## config.mk

```make
export PLATFORM = asap7
export DESIGN_NAME = captura_operandos_flat
export DESIGN_NICKNAME = d
export VERILOG_FILES = /design/src/rtl/captura_operandos_if.sv /design/src/rtl/captura_operandos.sv /design/src/flat_wrapper.sv
export SDC_FILE = /design/constraint.sdc
export NUM_CORES = 1
export LEC_CHECK = 0
export BUFFER_PORTS_ARGS = -buffer_cell BUFx4_ASAP7_75t_R
export CAP_MARGIN = 20
export CORE_ASPECT_RATIO = 0.8
export CORE_MARGIN = 2
export CORE_UTILIZATION = 45
export CORNER = TC
export CTS_CLUSTER_DIAMETER = 40
export DETAILED_ROUTE_END_ITERATION = 12
export PLACE_DENSITY = 0.67
export SYNTH_ARGS = -nofsm -noshare
export SYNTH_HDL_FRONTEND = slang
export SYNTH_SLANG_ARGS = --single-unit
```

## constraint.sdc

```tcl
# times in ps, capacitances in fF
create_clock -name clk -period 431 [get_ports clk]
set_clock_uncertainty 20 [all_clocks]
set_input_delay 21.55 -clock clk [delete_from_list [all_inputs] [get_ports clk]]
set_output_delay 21.55 -clock clk [all_outputs]
set_load 0.5 [all_outputs]
```

## src/rtl/captura_operandos_if.sv

```systemverilog
// Keypad-to-operand bundle between the debouncer, captura_operandos and the ALU.
// ECO_DISPLAY_EN adds the registered `display` operand mirror.
interface captura_operandos_if #(
  parameter int W = 40
);
  logic [3:0]   tecla;
  logic         tecla_valida;
  logic         listo_alu;
  logic [1:0]   estado;
  logic [W-1:0] inA;
  logic [W-1:0] inB;
  logic [1:0]   op;
  logic         desborde;
`ifdef ECO_DISPLAY_EN
  logic [W-1:0] display;

  modport master (
    output tecla, tecla_valida, listo_alu,
    input  estado, inA, inB, op, desborde,
    input  display
  );

  modport slave (
    input  tecla, tecla_valida, listo_alu,
    output estado, inA, inB, op, desborde,
    output display
  );
`else
  modport master (
    output tecla, tecla_valida, listo_alu,
    input  estado, inA, inB, op, desborde
  );

  modport slave (
    input  tecla, tecla_valida, listo_alu,
    output estado, inA, inB, op, desborde
  );
`endif
endinterface

```

## src/rtl/captura_operandos.sv

```systemverilog
// Calculator keypad front-end: builds BCD operands A/B and latches the operator.
// Optional macro ECO_DISPLAY_EN adds a registered display of the active operand.
module captura_operandos #(
  parameter int DIGITOS     = 10,
  parameter int CICLOS_EJEC = 8
) (
  input  logic clk,
  input  logic rst,
  captura_operandos_if.slave bus
);

  localparam int W  = 4 * DIGITOS;
  localparam int CW = $clog2(DIGITOS + 1);
  localparam int EW = $clog2(CICLOS_EJEC + 1);

  typedef enum logic [1:0] {
    ST_A  = 2'b00,
    ST_OP = 2'b01,
    ST_B  = 2'b10,
    ST_EX = 2'b11
  } estado_t;

  estado_t       state_q, state_d;
  logic [W-1:0]  a_q, a_d;
  logic [W-1:0]  b_q, b_d;
  logic [1:0]    op_q, op_d;
  logic [CW-1:0] ca_q, ca_d;
  logic [CW-1:0] cb_q, cb_d;
  logic          ovf_q, ovf_d;
  logic [EW-1:0] ex_q, ex_d;
  logic          tv_q;
  logic          arm_q;

  logic pulso;
  logic es_dig;
  logic es_op;
  logic es_eq;
  logic es_clr;
  logic fin_ex;
  logic [3:0] op_code;

  // arm_q blocks a key held through reset until the level drops once
  assign pulso = bus.tecla_valida & ~tv_q & arm_q;

  always_comb begin
    es_dig = 1'b0;
    es_op  = 1'b0;
    es_eq  = 1'b0;
    es_clr = 1'b0;
    unique case (1'b1)
      (bus.tecla <= 4'd9):   es_dig = 1'b1;
      (bus.tecla == 4'hE):   es_eq  = 1'b1;
      (bus.tecla == 4'hF):   es_clr = 1'b1;
      default:               es_op  = 1'b1;
    endcase
  end

  assign op_code = bus.tecla - 4'hA;
  assign fin_ex  = bus.listo_alu
                 | (ex_q == EW'(CICLOS_EJEC - 1));

  always_comb begin
    state_d = state_q;
    a_d     = a_q;
    b_d     = b_q;
    op_d    = op_q;
    ca_d    = ca_q;
    cb_d    = cb_q;
    ovf_d   = ovf_q;
    ex_d    = ex_q;
    if (pulso && es_clr) begin
      state_d = ST_A;
      a_d     = '0;
      b_d     = '0;
      op_d    = 2'b00;
      ca_d    = '0;
      cb_d    = '0;
      ovf_d   = 1'b0;
      ex_d    = '0;
    end else begin
      unique case (state_q)
        ST_A: begin
          if (pulso && es_dig) begin
            if (ca_q == CW'(DIGITOS)) begin
              ovf_d = 1'b1;
            end else begin
              a_d  = {a_q[W-5:0], bus.tecla};
              ca_d = ca_q + CW'(1);
            end
          end else if (pulso && es_op) begin
            op_d    = op_code[1:0];
            state_d = ST_OP;
          end
        end
        ST_OP: begin
          if (pulso && es_op) begin
            op_d = op_code[1:0];
          end else if (pulso && es_dig) begin
            b_d     = {{(W-4){1'b0}}, bus.tecla};
            cb_d    = CW'(1);
            state_d = ST_B;
          end
        end
        ST_B: begin
          if (pulso && es_dig) begin
            if (cb_q == CW'(DIGITOS)) begin
              ovf_d = 1'b1;
            end else begin
              b_d  = {b_q[W-5:0], bus.tecla};
              cb_d = cb_q + CW'(1);
            end
          end else if (pulso && es_eq) begin
            state_d = ST_EX;
            ex_d    = '0;
          end
        end
        ST_EX: begin
          ex_d = ex_q + EW'(1);
          if (fin_ex) begin
            state_d = ST_A;
            a_d     = '0;
            b_d     = '0;
            ca_d    = '0;
            cb_d    = '0;
            ovf_d   = 1'b0;
            ex_d    = '0;
          end
        end
        default: state_d = ST_A;
      endcase
    end
  end

  always_ff @(posedge clk or negedge rst) begin
    if (!rst) begin
      state_q <= ST_A;
      a_q     <= '0;
      b_q     <= '0;
      op_q    <= 2'b00;
      ca_q    <= '0;
      cb_q    <= '0;
      ovf_q   <= 1'b0;
      ex_q    <= '0;
      tv_q    <= 1'b0;
      arm_q   <= 1'b0;
    end else begin
      state_q <= state_d;
      a_q     <= a_d;
      b_q     <= b_d;
      op_q    <= op_d;
      ca_q    <= ca_d;
      cb_q    <= cb_d;
      ovf_q   <= ovf_d;
      ex_q    <= ex_d;
      tv_q    <= bus.tecla_valida;
      if (!bus.tecla_valida) arm_q <= 1'b1;
    end
  end

  assign bus.estado   = state_q;
  assign bus.inA      = a_q;
  assign bus.inB      = b_q;
  assign bus.op       = op_q;
  assign bus.desborde = ovf_q;

`ifdef ECO_DISPLAY_EN
  logic [W-1:0] disp_q, disp_d;

  always_comb begin
    disp_d = b_d;
    if (state_d == ST_A || state_d == ST_OP) disp_d = a_d;
  end

  always_ff @(posedge clk or negedge rst) begin
    if (!rst) disp_q <= '0;
    else      disp_q <= disp_d;
  end

  assign bus.display = disp_q;
`endif

endmodule

```

## src/flat_wrapper.sv

```systemverilog
// flat-port wrapper written by rule: the top's interface ports become plain ports
module captura_operandos_flat 
#(
  parameter int DIGITOS     = 10,
  parameter int CICLOS_EJEC = 8
)
  (clk, rst, bus_tecla, bus_tecla_valida, bus_listo_alu, bus_estado, bus_inA, bus_inB, bus_op, bus_desborde);
  captura_operandos_if #(.W(40)) bus_i ();
  input  logic clk;
  input  logic rst;
  input wire logic [$bits(bus_i.tecla)-1:0] bus_tecla;
  input wire logic [$bits(bus_i.tecla_valida)-1:0] bus_tecla_valida;
  input wire logic [$bits(bus_i.listo_alu)-1:0] bus_listo_alu;
  output wire logic [$bits(bus_i.estado)-1:0] bus_estado;
  output wire logic [$bits(bus_i.inA)-1:0] bus_inA;
  output wire logic [$bits(bus_i.inB)-1:0] bus_inB;
  output wire logic [$bits(bus_i.op)-1:0] bus_op;
  output wire logic [$bits(bus_i.desborde)-1:0] bus_desborde;
  assign bus_i.tecla = bus_tecla;
  assign bus_i.tecla_valida = bus_tecla_valida;
  assign bus_i.listo_alu = bus_listo_alu;
  assign bus_estado = bus_i.estado;
  assign bus_inA = bus_i.inA;
  assign bus_inB = bus_i.inB;
  assign bus_op = bus_i.op;
  assign bus_desborde = bus_i.desborde;
  captura_operandos #(.DIGITOS(DIGITOS), .CICLOS_EJEC(CICLOS_EJEC)) u_core (.clk(clk), .rst(rst), .bus(bus_i));
endmodule
```

Yosys cells after proc, flatten, opt, wreduce, memory -nomap -nowiden --
Cells that the tools add are included. W data, S select, Z words.
Cells by class: divide/modulo/power cells 0, mux-type cells 51, $lt $le $gt $ge 1, equal/unequal tests 21, $add $sub $neg 4, reduce and logical (&&, ||, !) cells 17, shift operators 0, bitwise gates (word level) 4, $mul 0
Operator list (number):
- $mux W40 | 9
- $pmux W40 S3 | 1
- $pmux W40 S2 | 1
- $mux W4 | 13
- $ne A3 B1 Y1 const B | 8
- $mux W2 | 11
- $eq A4 B4 Y1 const B | 4
- $pmux W4 S2 | 2
- $ne A3 B2 Y1 const B | 5
- $add A4 B1 Y4 const B | 3
- $pmux W4 S3 | 1
- $reduce_and A6 Y1 | 2
- $mux W1 | 10
- $reduce_bool A3 Y1 | 3
- $pmux W2 S4 | 1
- $reduce_bool A4 Y1 | 2
- $reduce_and A7 Y1 | 1
- $eq A2 B2 Y1 const B | 2
- $eq A4 B3 Y1 const B | 1
- $le A4 B4 Y1 const B | 1
- $logic_and A1 B1 Y1 | 4
- $pmux W2 S2 | 1
- $reduce_and A4 Y1 | 1
- $pmux W1 S3 | 1
- other kinds (9) | 10
Word-level totals: RAM bits 0, input port bits 8, bits in latches 0, flip-flop bits (word level) 99, memories 0, memory bits (read-only) 0, logic and storage cells 108, output and inout port bits 85

Longest topological paths before layout --
Gate-level depths: netlist of run 1.
word-level depth 8, gate-level depth with buffers 9, depth with buffers taken out 5

Least setup slack after synthesis of run 1 --
Ideal clock, no wire load.
path type reg2reg, start point reg u_core.arm_q, end point reg u_core.b_q[34] (netlist: u_core.bus.inB[34]), buffers on the path 2, setup slack 85.7 ps, data arrival time 297.4 ps, stages on the path, launching flop included 8, library setup time 27.9 ps, required time 383.1 ps, clock period less this slack 345.3 ps, cells stage by stage DFFASRHQNx1 -> INVx1 -> AND3x1 -> BUFx6f -> AOI221x1 -> BUFx2 -> OR5x1 -> OAI21x1
On the way: word-level cells in the longest chain between the ends 4, elaborated cells on any way between the ends 12, classes of those cells 5 x eq/ne; 1 x mux; 1 x bitwise; 5 x reduce/logical
Ends and longest elaborated chain:
- from (decl) | line captura_operandos.sv:32 | logic arm_q;
- from (signal assigned) | line captura_operandos.sv:145 | arm_q <= 1'b0;
- from (signal assigned) | line captura_operandos.sv:156 | if (!bus.tecla_valida) arm_q <= 1'b1;
- $and A1 B1 Y1 * | line captura_operandos.sv:43 | assign pulso = bus.tecla_valida & ~tv_q & arm_q;
- $logic_and A1 B1 Y1 (on tied branches)
- $ne A3 B2 Y1 (no source line), or another cell as far along
- $reduce_and A6 Y1 (no source line)
- to (signal assigned) | line captura_operandos.sv:138 | b_q <= '0;
- to (signal assigned) | line captura_operandos.sv:149 | b_q <= b_d;
- to (decl) | line captura_operandos.sv:25 | logic [W-1:0] b_q, b_d;
Every way passes the cells marked *; elsewhere a longest branch is shown, timed or not. A chain may end at the register's enable or synchronous reset.

Worst setup path in the final report of run 1 --
start point reg u_core.state_q[1] (netlist: u_core.bus.estado[1]), end point reg u_core.b_q[31] (netlist: u_core.bus.inB[31])
On the way: word-level cells in the longest chain between the ends 3, elaborated cells on any way between the ends 12, classes of those cells 8 x eq/ne; 2 x mux; 2 x reduce/logical
Ends and longest elaborated chain:
- from (decl) | line captura_operandos.sv:23 | estado_t state_q, state_d;
- from (signal assigned) | line captura_operandos.sv:147 | state_q <= state_d;
- $eq A2 B2 Y1 / $eq A2 B1 Y1 (equally long branches) | line captura_operandos.sv:81 | unique case (state_q)
- $ne A3 B2 Y1 (no source line), or another cell as far along
- $reduce_and A6 Y1 (no source line) / $mux W40 (equally long branches)
Several ways; a longest one is shown, not always the timed one.

==> metrics.md, run 1 <==
| Metric | Value |
|---|---|
| Total CTS buffers | 9 |
| Initial DRC Count | 191 |
| Mean Syn Cell Area | 0.145 um^2 |
| CTS tree | built |
| Via/cell ratio | 7.19 |
| Worst setup margin | 50.1 ps |
| Peak VDD IR | 3.82 mV |
| Die width | 18.3 um |
| Number of port buffers | 92 |
| Area delta synth->final | 23.3% |
| Leading cell types in the layout, fill and taps excluded | 101 x BUFx4, 99 x DFFASRHQNx1, 99 x TIEHIx1 |
| HP Class | in -> async |
| PD cells | 9850 mW/mm^2 |
| Final #Nets | 702 |
| Drt first pass iters | 4 |
| Area share of fa/ha/maj cells after synthesis | 0 |
| Drt wl/cell | 2.11 um |
| Skew-Pair Late Insertion Delay | 67 ps |
| Largest net degree at the start of global routing | 87 |
| Clock root buffer | BUFx4 |
| GRT overflow | 0 |
| # fillers | 849 |
| Final wirelength | 1.65 mm |
| Crit path kind | reg -> reg |
| Site Rows | 41 |
| Post-CTS Setup Inserts | 0 |
| CP max-delay cell | DFFASRHQNx1 |
| Share of the synthesized area in the top cell type | 0.511 |
| Synth area leader | DFFASRHQNx1 |
| Starting Density | 0.467 |
| M3 WL | 806 um |
| Compound-cell area share of the yosys netlist | 0.204 |
| Hold Vio Cnt, Final | 0 |
| Clock-pin slew on the worst setup and hold paths | 28 ps |
| Sum Neg Setup Slack | 0 ps |
| Worst setup EP type | flop |
| Pwr Total | 0.892 mW |
| DIE HEIGHT | 15.4 um |
| Post-Syn Area | 73.4 um^2 |
| Placeable Area | 157 um^2 |
| Clock sinks | 99 |
| Largest stage delay on the critical path | 65 ps |
| Slew margin rel. | 0.136 |
| CP Cell Sequence | BUFx3 -> INVx1 -> AND2x2 -> AOI221x1 -> BUFx3 -> OR5x1 -> OAI21x1 |
| FFs w/ async S/R, synth | 1.00 |
| Status | finished, final reports clean |
| Register area share after synthesis | 0.511 |
| RePlAce Congestion | 0.546 |
| M2 Routed Length | 632 um |
| Max_cap viols | 0 |
| M4 wire length | 163 um |
| Die ar. | 282 um^2 |
| Synth unique cells | 35 |
| Post-synthesis xor/xnor area fraction | 0.00218 |
| Dominant cells by area after synthesis | DFFASRHQNx1 51%, AO21x1 6.4%, OAI21x1 6.4% |
| Vias post-DR | 5617 |
| H-tree level count | 3 |
| Maximum fanout along the worst path | 44 |
| Synth Instances | 505 |
| Diodes inserted | 0 |
| Max Clk Rate | 2.63 GHz |
| First-pass GRT wire length | 2.62 mm |
| Final setup vio count | 0 |
| Final Max Tran Viols | 0 |
| #FFs+latches synth | 99 |
| All-Layer GR Usage | 0.0695 |
| Leak | 71.0 nW |
| Post-route ant nets | 0 |
| Worst Path Arrival | 409 ps |
| Post-synthesis simple-gate area fraction | 0.174 |
| Post-synth top flop | DFFASRHQNx1 |
| I/O pin count | 93 |
| Worst-margin pin slew | 276 ps |
| Commonest non-fill, non-tap cell in the layout | BUFx4 |
| Fraction of layout instances using a drive strength above 1 | 0.242 |
| DPL Wire Length | 1.13 mm |
| Period minus WS final | 381 ps |
| Largest family of logic cells by synthesized area | compound AO/OA/AOI/OAI gates |
| Most frequent CP cell | BUFx3 |
| Syn. warnings | 1 |
| Deepest clock path buffer count | 2 |
| Placement Setup Slack | 61.0 ps |
| RSZ-0062 raised after global routing | no |
| Vias in the first global route | 4859 |
| Post-detailed-route DRC marker count | 0 |
| Critical path data required time | 459 ps |
| Fin crit share | 0.884 |
| Startpoint Class | flop |
==> path summary, 6_finish.rpt <==
kind,startpoint,endpoint,slack (ps),cells after the start
max,u_core.bus.estado[1],u_core.bus.inB[31],50,7
min,rst,u_core.bus.inB[4],3,4
max reg2reg,u_core.bus.estado[1],u_core.bus.inB[31],50,7
min reg2reg,u_core.bus.inB[37],u_core.bus.inB[37],35,1
max in group asynchronous,rst,u_core.ca_q[2],288,5
min in group clk,bus_listo_alu,u_core.ex_q[3],4,5
==> where the power goes <==
part	switching (mW)	internal, mW
registers	0.0314	0.289
clock network	0.0935	0.0646
logic	0.221	0.193
total	0.346	0.546
==> state kept, by name (all words and copies together), names as in the netlist <==
| register | cells |
|---|---|
| u_core.bus.inA | 40 |
| u_core.ca_q | 4 |
| u_core.tv_q | 1 |
| u_core.cb_q | 4 |
| u_core.ex_q | 4 |
| u_core.bus.estado | 2 |
| u_core.bus.op | 2 |
| u_core.bus.inB | 40 |
| u_core.bus.desborde | 1 |
| u_core.arm_q | 1 |
==> cell usage after synthesis (all sizes together), types with 5 or more instances <==
master,instances
AO221,6
INV,98
AND3,7
OR3,8
BUF,47
AOI21,6
OAI21,40
OR5,38
DFFASRHQN,99
AO21,54
AND4,43
OA21,10
NAND2,11
AND2,5
==> worst max-delay path, delay by kind of cell, from the launching register on <==
family,cells,cell delay (ps)
AO/OA/AOI/OAI,2,38
AND/OR/NAND/NOR,2,95
flip-flops,1,65
buffers and inverters,3,124
==> cell families after synthesis <==
group,Yosys count
AO/OA/AOI/OAI,136
XOR/XNOR,1
buffers and inverters,145
flip-flops,99
other,1
AND/OR/NAND/NOR,123
==> per-layer routing <==
layer,track usage,share of wire,vias to the layer above
M1,-,-,2050
M2,0.162,0.38,3122
M3,0.137,0.49,368
M4,0.0265,0.099,77
M5,0.0142,0.029,0
M6,0,0,0
M7,0,0,-
==> metrics by stage <==
| stage | utilization | hold WS [ps] | cell area [um^2] | std cells |
|---|---|---|---|---|
| 3_3_place_gp | 0.556 | 17.3 | 87.3 | 746 |
| 6_report | 0.576 | 2.78 | 90.5 | 781 |
| 4_1_cts | 0.575 | 2.23 | 90.4 | 780 |
| 3_5_place_dp | 0.556 | 17.4 | 87.3 | 746 |
| 5_1_grt | 0.576 | 1.06 | 90.5 | 781 |
| 2_1_floorplan | - | -19.6 | 77.7 | 603 |
==> timing repair <==
| item | CTS | global route |
|---|---|---|
| hold buffers | 18 | 1 |
| resized for setup | 0 | 0 |
| setup endpoints to repair | 0 | 0 |
| hold endpoints to repair | 111 | 4 |
==> area by class of cell <==
class,instances,area (um^2),share of cell area
clock buffers,12,1.40,0.0155
repair buffers,127,12.3,0.136
flip-flops and latches,99,37.5,0.415
clock inverters,4,0.379,0.00419
inverters,98,4.29,0.0474
well taps,82,2.39,0.0264
multi-input cells,260,27.9,0.308
tie cells,99,4.33,0.0478
Note: power is estimated with default switching activity, not from simulation.
==> run 2: changes to the inputs <==
--- a/config.mk
+++ b/config.mk
@@ -7,2 +7,3 @@
 export LEC_CHECK = 0
+export ABC_AREA = 1
 export BUFFER_PORTS_ARGS = -buffer_cell BUFx4_ASAP7_75t_R
--- a/constraint.sdc
+++ b/constraint.sdc
@@ -5,2 +5,2 @@
 set_output_delay 21.55 -clock clk [all_outputs]
-set_load 0.5 [all_outputs]
+set_load 5 [all_outputs]
==> run 2 against run 1 <==
Compared with the run above:
- worst hold slack improved by 0.87 ps
- setup slack got worse by 18 ps
- die area increased by 14%
- area after synthesis rose by 19%
- total power grew 69%
- final area increased by 15%
- via count grew 6.1%
- cell count increased by 17%
- combinational power is 140% higher
- clock power shrank 4%
==> metrics.md, run 2 <==
| Metric | Value |
|---|---|
| Drt wl/cell | 1.93 um (-8.7%) |
| Placement Setup Slack | 52.5 ps (-8.45 ps) |
| DIE HEIGHT | 16.4 um (+6.6%) |
| I/O pin count | 93 (unchanged) |
| #FFs+latches synth | 99 (unchanged) |
| Critical path data required time | 461 ps (+2 ps) |
| Status | finished, final reports clean |
| Maximum fanout along the worst path | 44 (unchanged) |
| # fillers | 1014 (+19%) |
| Post-layout util | 0.553 (-0.0224) |
| CTS Hold Buffers Added | 18 (unchanged) |
| RSZ-0062 raised after global routing | no |
| CTS tree | built |
| Crit path kind | reg -> reg |
| Register area share after synthesis | 0.431 (-0.0806) |
| Vias post-DR | 5959 (+6.1%) |
| Share of the synthesized area in the top cell type | 0.431 (-0.0806) |
| Grt peak-use layer | M2 |
| GR Util M3 | 0.131 (-0.00589) |
| Hold Vio Cnt, Final | 0 (unchanged) |
| Final setup vio count | 0 (unchanged) |
| Peak VDD IR | 3.89 mV (+1.8%) |
| Worst R2R Path Depth | 8 (+1) |
| Starting Density | 0.463 (-0.00407) |
| Syn. warnings | 1 (unchanged) |
| Crit path to | u_core.bus.inA[4] |
| Clock sinks | 99 (unchanged) |
| Dominant cells by area after synthesis | DFFASRHQNx1 43%, OAI21x1 14%, NAND2x1 8.7% |
| Post-Syn Area | 87.2 um^2 (+19%) |
| Post-synth top flop | DFFASRHQNx1 |
| Fin crit share | 0.925 (+0.0410) |
| Placeable Area | 188 um^2 (+20%) |
| Die width | 19.6 um (+7.0%) |
| M4 wire length | 144 um (-12%) |
| Post-route ant nets | 0 (unchanged) |
| Final wirelength | 1.76 mm (+6.5%) |
| Worst-margin pin slew | 242 ps (-34.8 ps) |
| M4 usage | 0.0256 (-0.000902) |
| Register area | 37.5 um^2 (unchanged) |
| Max Clk Rate | 2.51 GHz (-4.4%) |
| Drt first pass iters | 4 (unchanged) |
| Leading cell types in the layout, fill and taps excluded | 105 x OAI21x1, 103 x INVx1, 101 x BUFx4 |
| Internal reg-to-reg setup slack | 32 ps (-18 ps) |
| PD cells | 14400 mW/mm^2 (+46%) |
| Mean Syn Cell Area | 0.140 um^2 (-3.8%) |
| Die ar. | 322 um^2 (+14%) |
| First-pass GRT wire length | 2.86 mm (+9.1%) |
| Pwr Total | 1.50 mW (+69%) |
| Synth area leader | DFFASRHQNx1 |
| Sum Neg Setup Slack | 0 ps (unchanged) |
| Deepest clock path buffer count | 2 (unchanged) |
| Final Max Tran Viols | 0 (unchanged) |
| Worst Path Arrival | 428 ps (+20 ps) |
| Worst setup margin | 32.4 ps (-17.7 ps) |
| Synth unique cells | 29 (-17%) |
| Initial DRC Count | 121 (-37%) |
| HP Class | in -> reg |
| Number of port buffers | 92 (unchanged) |
| Final #Nets | 824 (+17%) |
| GRT overflow | 0 (unchanged) |
| Clock root buffer | BUFx4 |
| FFs w/ async S/R, synth | 1.00 (unchanged) |
| RePlAce Congestion | 0.544 (-0.40%) |
| Via/cell ratio | 6.54 (-9.1%) |
| Total CTS buffers | 9 (unchanged) |
| M3 WL | 857 um (+6.3%) |
| Skew-Pair Late Insertion Delay | 68 ps (about the same) |
| Max_cap viols | 0 (unchanged) |
| RR Startpoint | u_core.tv_q |
| Fraction of layout instances using a drive strength above 1 | 0.207 (-0.0347) |
| Clock-pin slew on the worst setup and hold paths | 29 ps (about the same) |
| Post-detailed-route DRC marker count | 0 (unchanged) |
| Most numerous cell in the Yosys netlist | OAI21x1 |
| Startpoint Class | flop |
| Commonest non-fill, non-tap cell in the layout | OAI21x1 |
| Slew margin rel. | 0.245 (+0.109) |
| Vias in the first global route | 5581 (+15%) |
| Leak | 77.8 nW (+9.6%) |
| Worst setup EP type | flop |
| Area delta synth->final | 19.5% |
| Post-CTS Setup Inserts | 0 (unchanged) |
| Area of the multi-input gates | 40.7 um^2 (+46%) |
| Top post-synthesis cells by count | 105 x OAI21x1, 103 x INVx1, 99 x DFFASRHQNx1 |
| Critical Path Start | u_core.tv_q |
| Largest net degree at the start of global routing | 93 (+6.9%) |
| M2 Routed Length | 702 um (+11%) |
| Diodes inserted | 0 (unchanged) |
| Resized cells post-CTS | 0 (unchanged) |
| Synth Instances | 623 (+23%) |
| M2 Use GR | 0.156 (-0.00570) |
| DPL Wire Length | 1.24 mm (+10%) |
| H-tree level count | 3 (unchanged) |
| Crit Reg-Reg Endpoint | u_core.bus.inA[4] |
| Site Rows | 45 (+9.8%) |
| Period minus WS final | 399 ps (+17.7 ps) |
| All-Layer GR Usage | 0.0671 (-0.00232) |
==> run 2: worst min path at each step <==
| stage | start | end | slack [ps] | cells after the start |
|---|---|---|---|---|
| after global placement | bus_tecla_valida | u_core.tv_q | 17 | 1 |
| final | bus_tecla[1] | u_core.bus.inB[1] | 4 | 5 |
| after floorplan | rst | u_core.arm_q | -20 | 0 |
| after global routing | bus_tecla[1] | u_core.bus.inB[1] | 0.9 | 5 |
| after CTS | bus_tecla[3] | u_core.bus.inB[3] | 0.08 | 5 |
| after detailed placement | bus_tecla_valida | u_core.tv_q | 17 | 1 |
==> run 2: logic make-up (layout without fill, tap and decap cells) <==
kind of cell,Yosys count,after routing,share of synthesized area
buffers and inverters,148,248,0.102
XOR/XNOR,4,4,0.00736
AO/OA/AOI/OAI,159,159,0.202
AND/OR/NAND/NOR,212,212,0.258
flip-flops,99,99,0.431
other,1,99,0.000502
==> run 2: final cells by class <==
cell class / count / area share
tie: 99 / 0.0416
inverter: 106 / 0.0455
sequential: 99 / 0.360
multi-input combinational: 375 / 0.391
tap: 90 / 0.0252
clock inverter: 5 / 0.00420
clock buffer: 11 / 0.0115
timing repair buffer: 126 / 0.121
==> run 2: through the flow <==
step                cells  area (um^2)  hold WS [ps]
global route          911          104         0.879
finish                911          104          3.65
floorplan             721         91.4         -19.6
CTS                   910          104        0.0831
global placement      876          101          16.9
detailed placement    876          101          17.1
==> run 2: where the power goes <==
| part | internal [mW] | switching [mW] |
|---|---|---|
| sequential | 0.307 | 0.0541 |
| clock | 0.0558 | 0.0960 |
| combinational | 0.318 | 0.671 |
| total | 0.681 | 0.822 |
==> run 2: metal layers <==
layer  vias up  part of all wire
M1        2265                 -
M2        3367              0.40
M3         254              0.49
M4          73             0.082
M5           0             0.031
M6           0                 0
M7           -                 0
==> run 2: worst max-delay path, cell delays in order, from the launching register on <==
cell         delay, ps
DFFASRHQNx1         70
NAND2x2             21
NOR2x2              27
NAND2x1             59
AND2x2              46
NAND2x1             21
BUFx6f              34
AO21x1              40
NAND2x1             11
==> run 3: changes to the inputs <==
CTS_CLUSTER_SIZE = 12   (was unset)
PLACE_DENSITY = 0.64   (was 0.67)
==> run 3 against run 2 <==
Compared with the run above:
- sequential share of layout area about the same
- critical endpoint is now u_core.bus.inA[17]
- largest cell class unchanged
- clock-buffer cell count up 4
- register-to-register slack better by 28 ps
- via count up 0.32%
==> metrics.md, run 3 (synthesized netlist as in run 2, its figures left out) <==
| Metric | Value |
|---|---|
| Internal reg-to-reg setup slack | 61 ps (+28 ps) |
| All-Layer GR Usage | 0.0662 (-0.000941) |
| I/O pin count | 93 (unchanged) |
| Placeable Area | 188 um^2 (unchanged) |
| DPL Wire Length | 1.22 mm (-2.1%) |
| Leak | 77.8 nW (about the same) |
| Commonest non-fill, non-tap cell in the layout | OAI21x1 |
| Hold Vio Cnt, Final | 0 (unchanged) |
| M4 wire length | 114 um (-21%) |
| HP Class | in -> reg |
| Initial DRC Count | 112 (-7.4%) |
| First-pass GRT wire length | 2.82 mm (-1.3%) |
| Critical path data required time | 459 ps (about the same) |
| Final wirelength | 1.75 mm (-0.68%) |
| PD cells | 14500 mW/mm^2 (+0.55%) |
| Seq pwr share | 0.239 (about the same) |
| RR Startpoint | u_core.bus.estado[0] |
| H-tree level count | 3 (unchanged) |
| Die width | 19.6 um (unchanged) |
| Via/cell ratio | 6.58 (+0.65%) |
| Status | finished, final reports clean |
| Diodes inserted | 0 (unchanged) |
| Worst R2R Path Depth | 8 (unchanged) |
| Starting Density | 0.463 (unchanged) |
| Total CTS buffers | 9 (unchanged) |
| Fin crit share | 0.859 (-0.0655) |
| Crit path kind | reg -> reg |
| RePlAce Congestion | 0.546 (+0.28%) |
| Startpoint Class | flop |
| Leading cell types in the layout, fill and taps excluded | 105 x OAI21x1, 103 x INVx1, 101 x BUFx4 |
| Clock power share | 0.103 (+0.002) |
| Skew-Pair Late Insertion Delay | 66 ps (-2 ps) |
| Post-route ant nets | 0 (unchanged) |
| Number of port buffers | 92 (unchanged) |
| Deepest clock path buffer count | 2 (unchanged) |
| RSZ-0062 raised after global routing | no |
| Worst-margin pin slew | 280 ps (+38.5 ps) |
| Hold Path Depth | 5 (unchanged) |
| Final setup vio count | 0 (unchanged) |
| Area delta synth->final | 19.4% (about the same) |
| Drt wl/cell | 1.92 um (-0.35%) |
| Clock sinks | 99 (unchanged) |
| DIE HEIGHT | 16.4 um (unchanged) |
| Drt first pass iters | 4 (unchanged) |
| Max_cap viols | 0 (unchanged) |
| Final #Nets | 821 (-0.36%) |
| Sw Pwr | 0.814 mW (-0.87%) |
| Hold Crit Start | bus_tecla[1] |
| Worst Path Arrival | 399 ps (-30 ps) |
| M2 Routed Length | 719 um (+2.4%) |
| Peak VDD IR | 5.23 mV (+34%) |
| Maximum fanout along the worst path | 44 (unchanged) |
| M3 WL | 845 um (-1.4%) |
| Pwr Total | 1.51 mW (+0.48%) |
| Clock root buffer | BUFx4 |
| Period minus WS final | 370 ps (-28.2 ps) |
| Largest net degree at the start of global routing | 97 (+4.3%) |
| Max Clk Rate | 2.70 GHz (+7.6%) |
| Net Sw Frac | 0.539 (-0.00735) |
| Uppermost layer routed | M5 |
| Post-detailed-route DRC marker count | 0 (unchanged) |
| # fillers | 1036 (+2.2%) |
| Post-layout util | 0.553 (about the same) |
| GRT overflow | 0 (unchanged) |
| P_int | 0.695 mW (+2.1%) |
| Final Max Tran Viols | 0 (unchanged) |
| Vias post-DR | 5978 (+0.32%) |
| Fraction of layout instances using a drive strength above 1 | 0.204 (-0.00291) |
| CTS tree | built |
| Crit Reg-Reg Endpoint | u_core.bus.inA[17] |
| Vias in the first global route | 5474 (-1.9%) |
| Logic gate share of total power | 0.658 (about the same) |
| Sum Neg Setup Slack | 0 ps (unchanged) |
| Worst setup EP type | flop |
| Site Rows | 45 (unchanged) |
| Die ar. | 322 um^2 (unchanged) |
| Clock-pin slew on the worst setup and hold paths | 28 ps (-2 ps) |
| WHS Endpoint | u_core.bus.inB[1] |
| Slew margin rel. | 0.125 (-0.120) |
-- run 3: changes by cell type in the layout (fill, tap and decap cells not counted), sizes merged --
| cell | change |
|---|---|
| INV | -4 |
| BUF | +1 |
-- run 3: power by group through the flow --
stage	Sequential, mW	Combinational, mW	Clock, mW
5_1_grt	0.366	1.04	0.166
4_1_cts	0.361	1.00	0.160
6_report	0.361	0.993	0.156
3_3_place_gp	0.367	0.987	0
3_5_place_dp	0.368	0.996	0
2_1_floorplan	0.361	0.855	0
-- run 3: worst max path at each step --
stage | start | end | cells after the start
after global placement | u_core.bus.estado[0] | u_core.bus.desborde | 8
final | u_core.bus.estado[0] | u_core.bus.inA[17] | 8
after detailed placement | u_core.bus.estado[0] | u_core.bus.inA[3] | 8
after floorplan | u_core.bus.estado[0] | u_core.ca_q[3] | 9
after global routing | u_core.bus.estado[0] | u_core.bus.inA[10] | 8
after CTS | u_core.bus.estado[0] | u_core.bus.desborde | 8
-- run 3: critical path, cell delays in order (launching register included) --
cell	delay, ps
DFFASRHQNx1	95
INVx4	19
NAND2x2	13
AOI21x1	21
NAND2x2	21
AND2x2	37
BUFx6f	36
AO21x1	44
NAND2x1	12
-- run 3: stage by stage --
step	setup slack (ps)	instance area, um^2	cells	hold slack (ps)
after detailed placement	74.1	101	875	17.4
after global placement	79.9	101	875	17.1
after CTS	73.1	104	908	0.885
after global routing	55.7	104	908	0.751
final	60.6	104	908	4.04
after floorplan	85.1	91.4	721	-19.6
-- run 3: final cells by class --
cell class,count,area (um^2),share of cell area
repair buffers,123,12.4,0.119
inverters,106,4.74,0.0455
multi-input cells,375,40.7,0.391
well taps,90,2.62,0.0252
tie cells,99,4.33,0.0416
clock buffers,15,1.66,0.0160
flip-flops and latches,99,37.5,0.361
clock inverters,1,0.0729,0.000700
-- run 3: timing repair --
| item | CTS | global route |
|---|---|---|
| gates resized for setup | 0 | 0 |
| hold buffers | 17 | 0 |
| setup buffers | 0 | 0 |
| endpoints found under the hold margin | 117 | 0 |
-- run 3: layer usage --
layer | up-vias | track usage
M1 | 2259 | -
M2 | 3380 | 0.156
M3 | 269 | 0.129
M4 | 70 | 0.0211
M5 | 0 | 0.0166
M6 | 0 | 0
M7 | - | 0
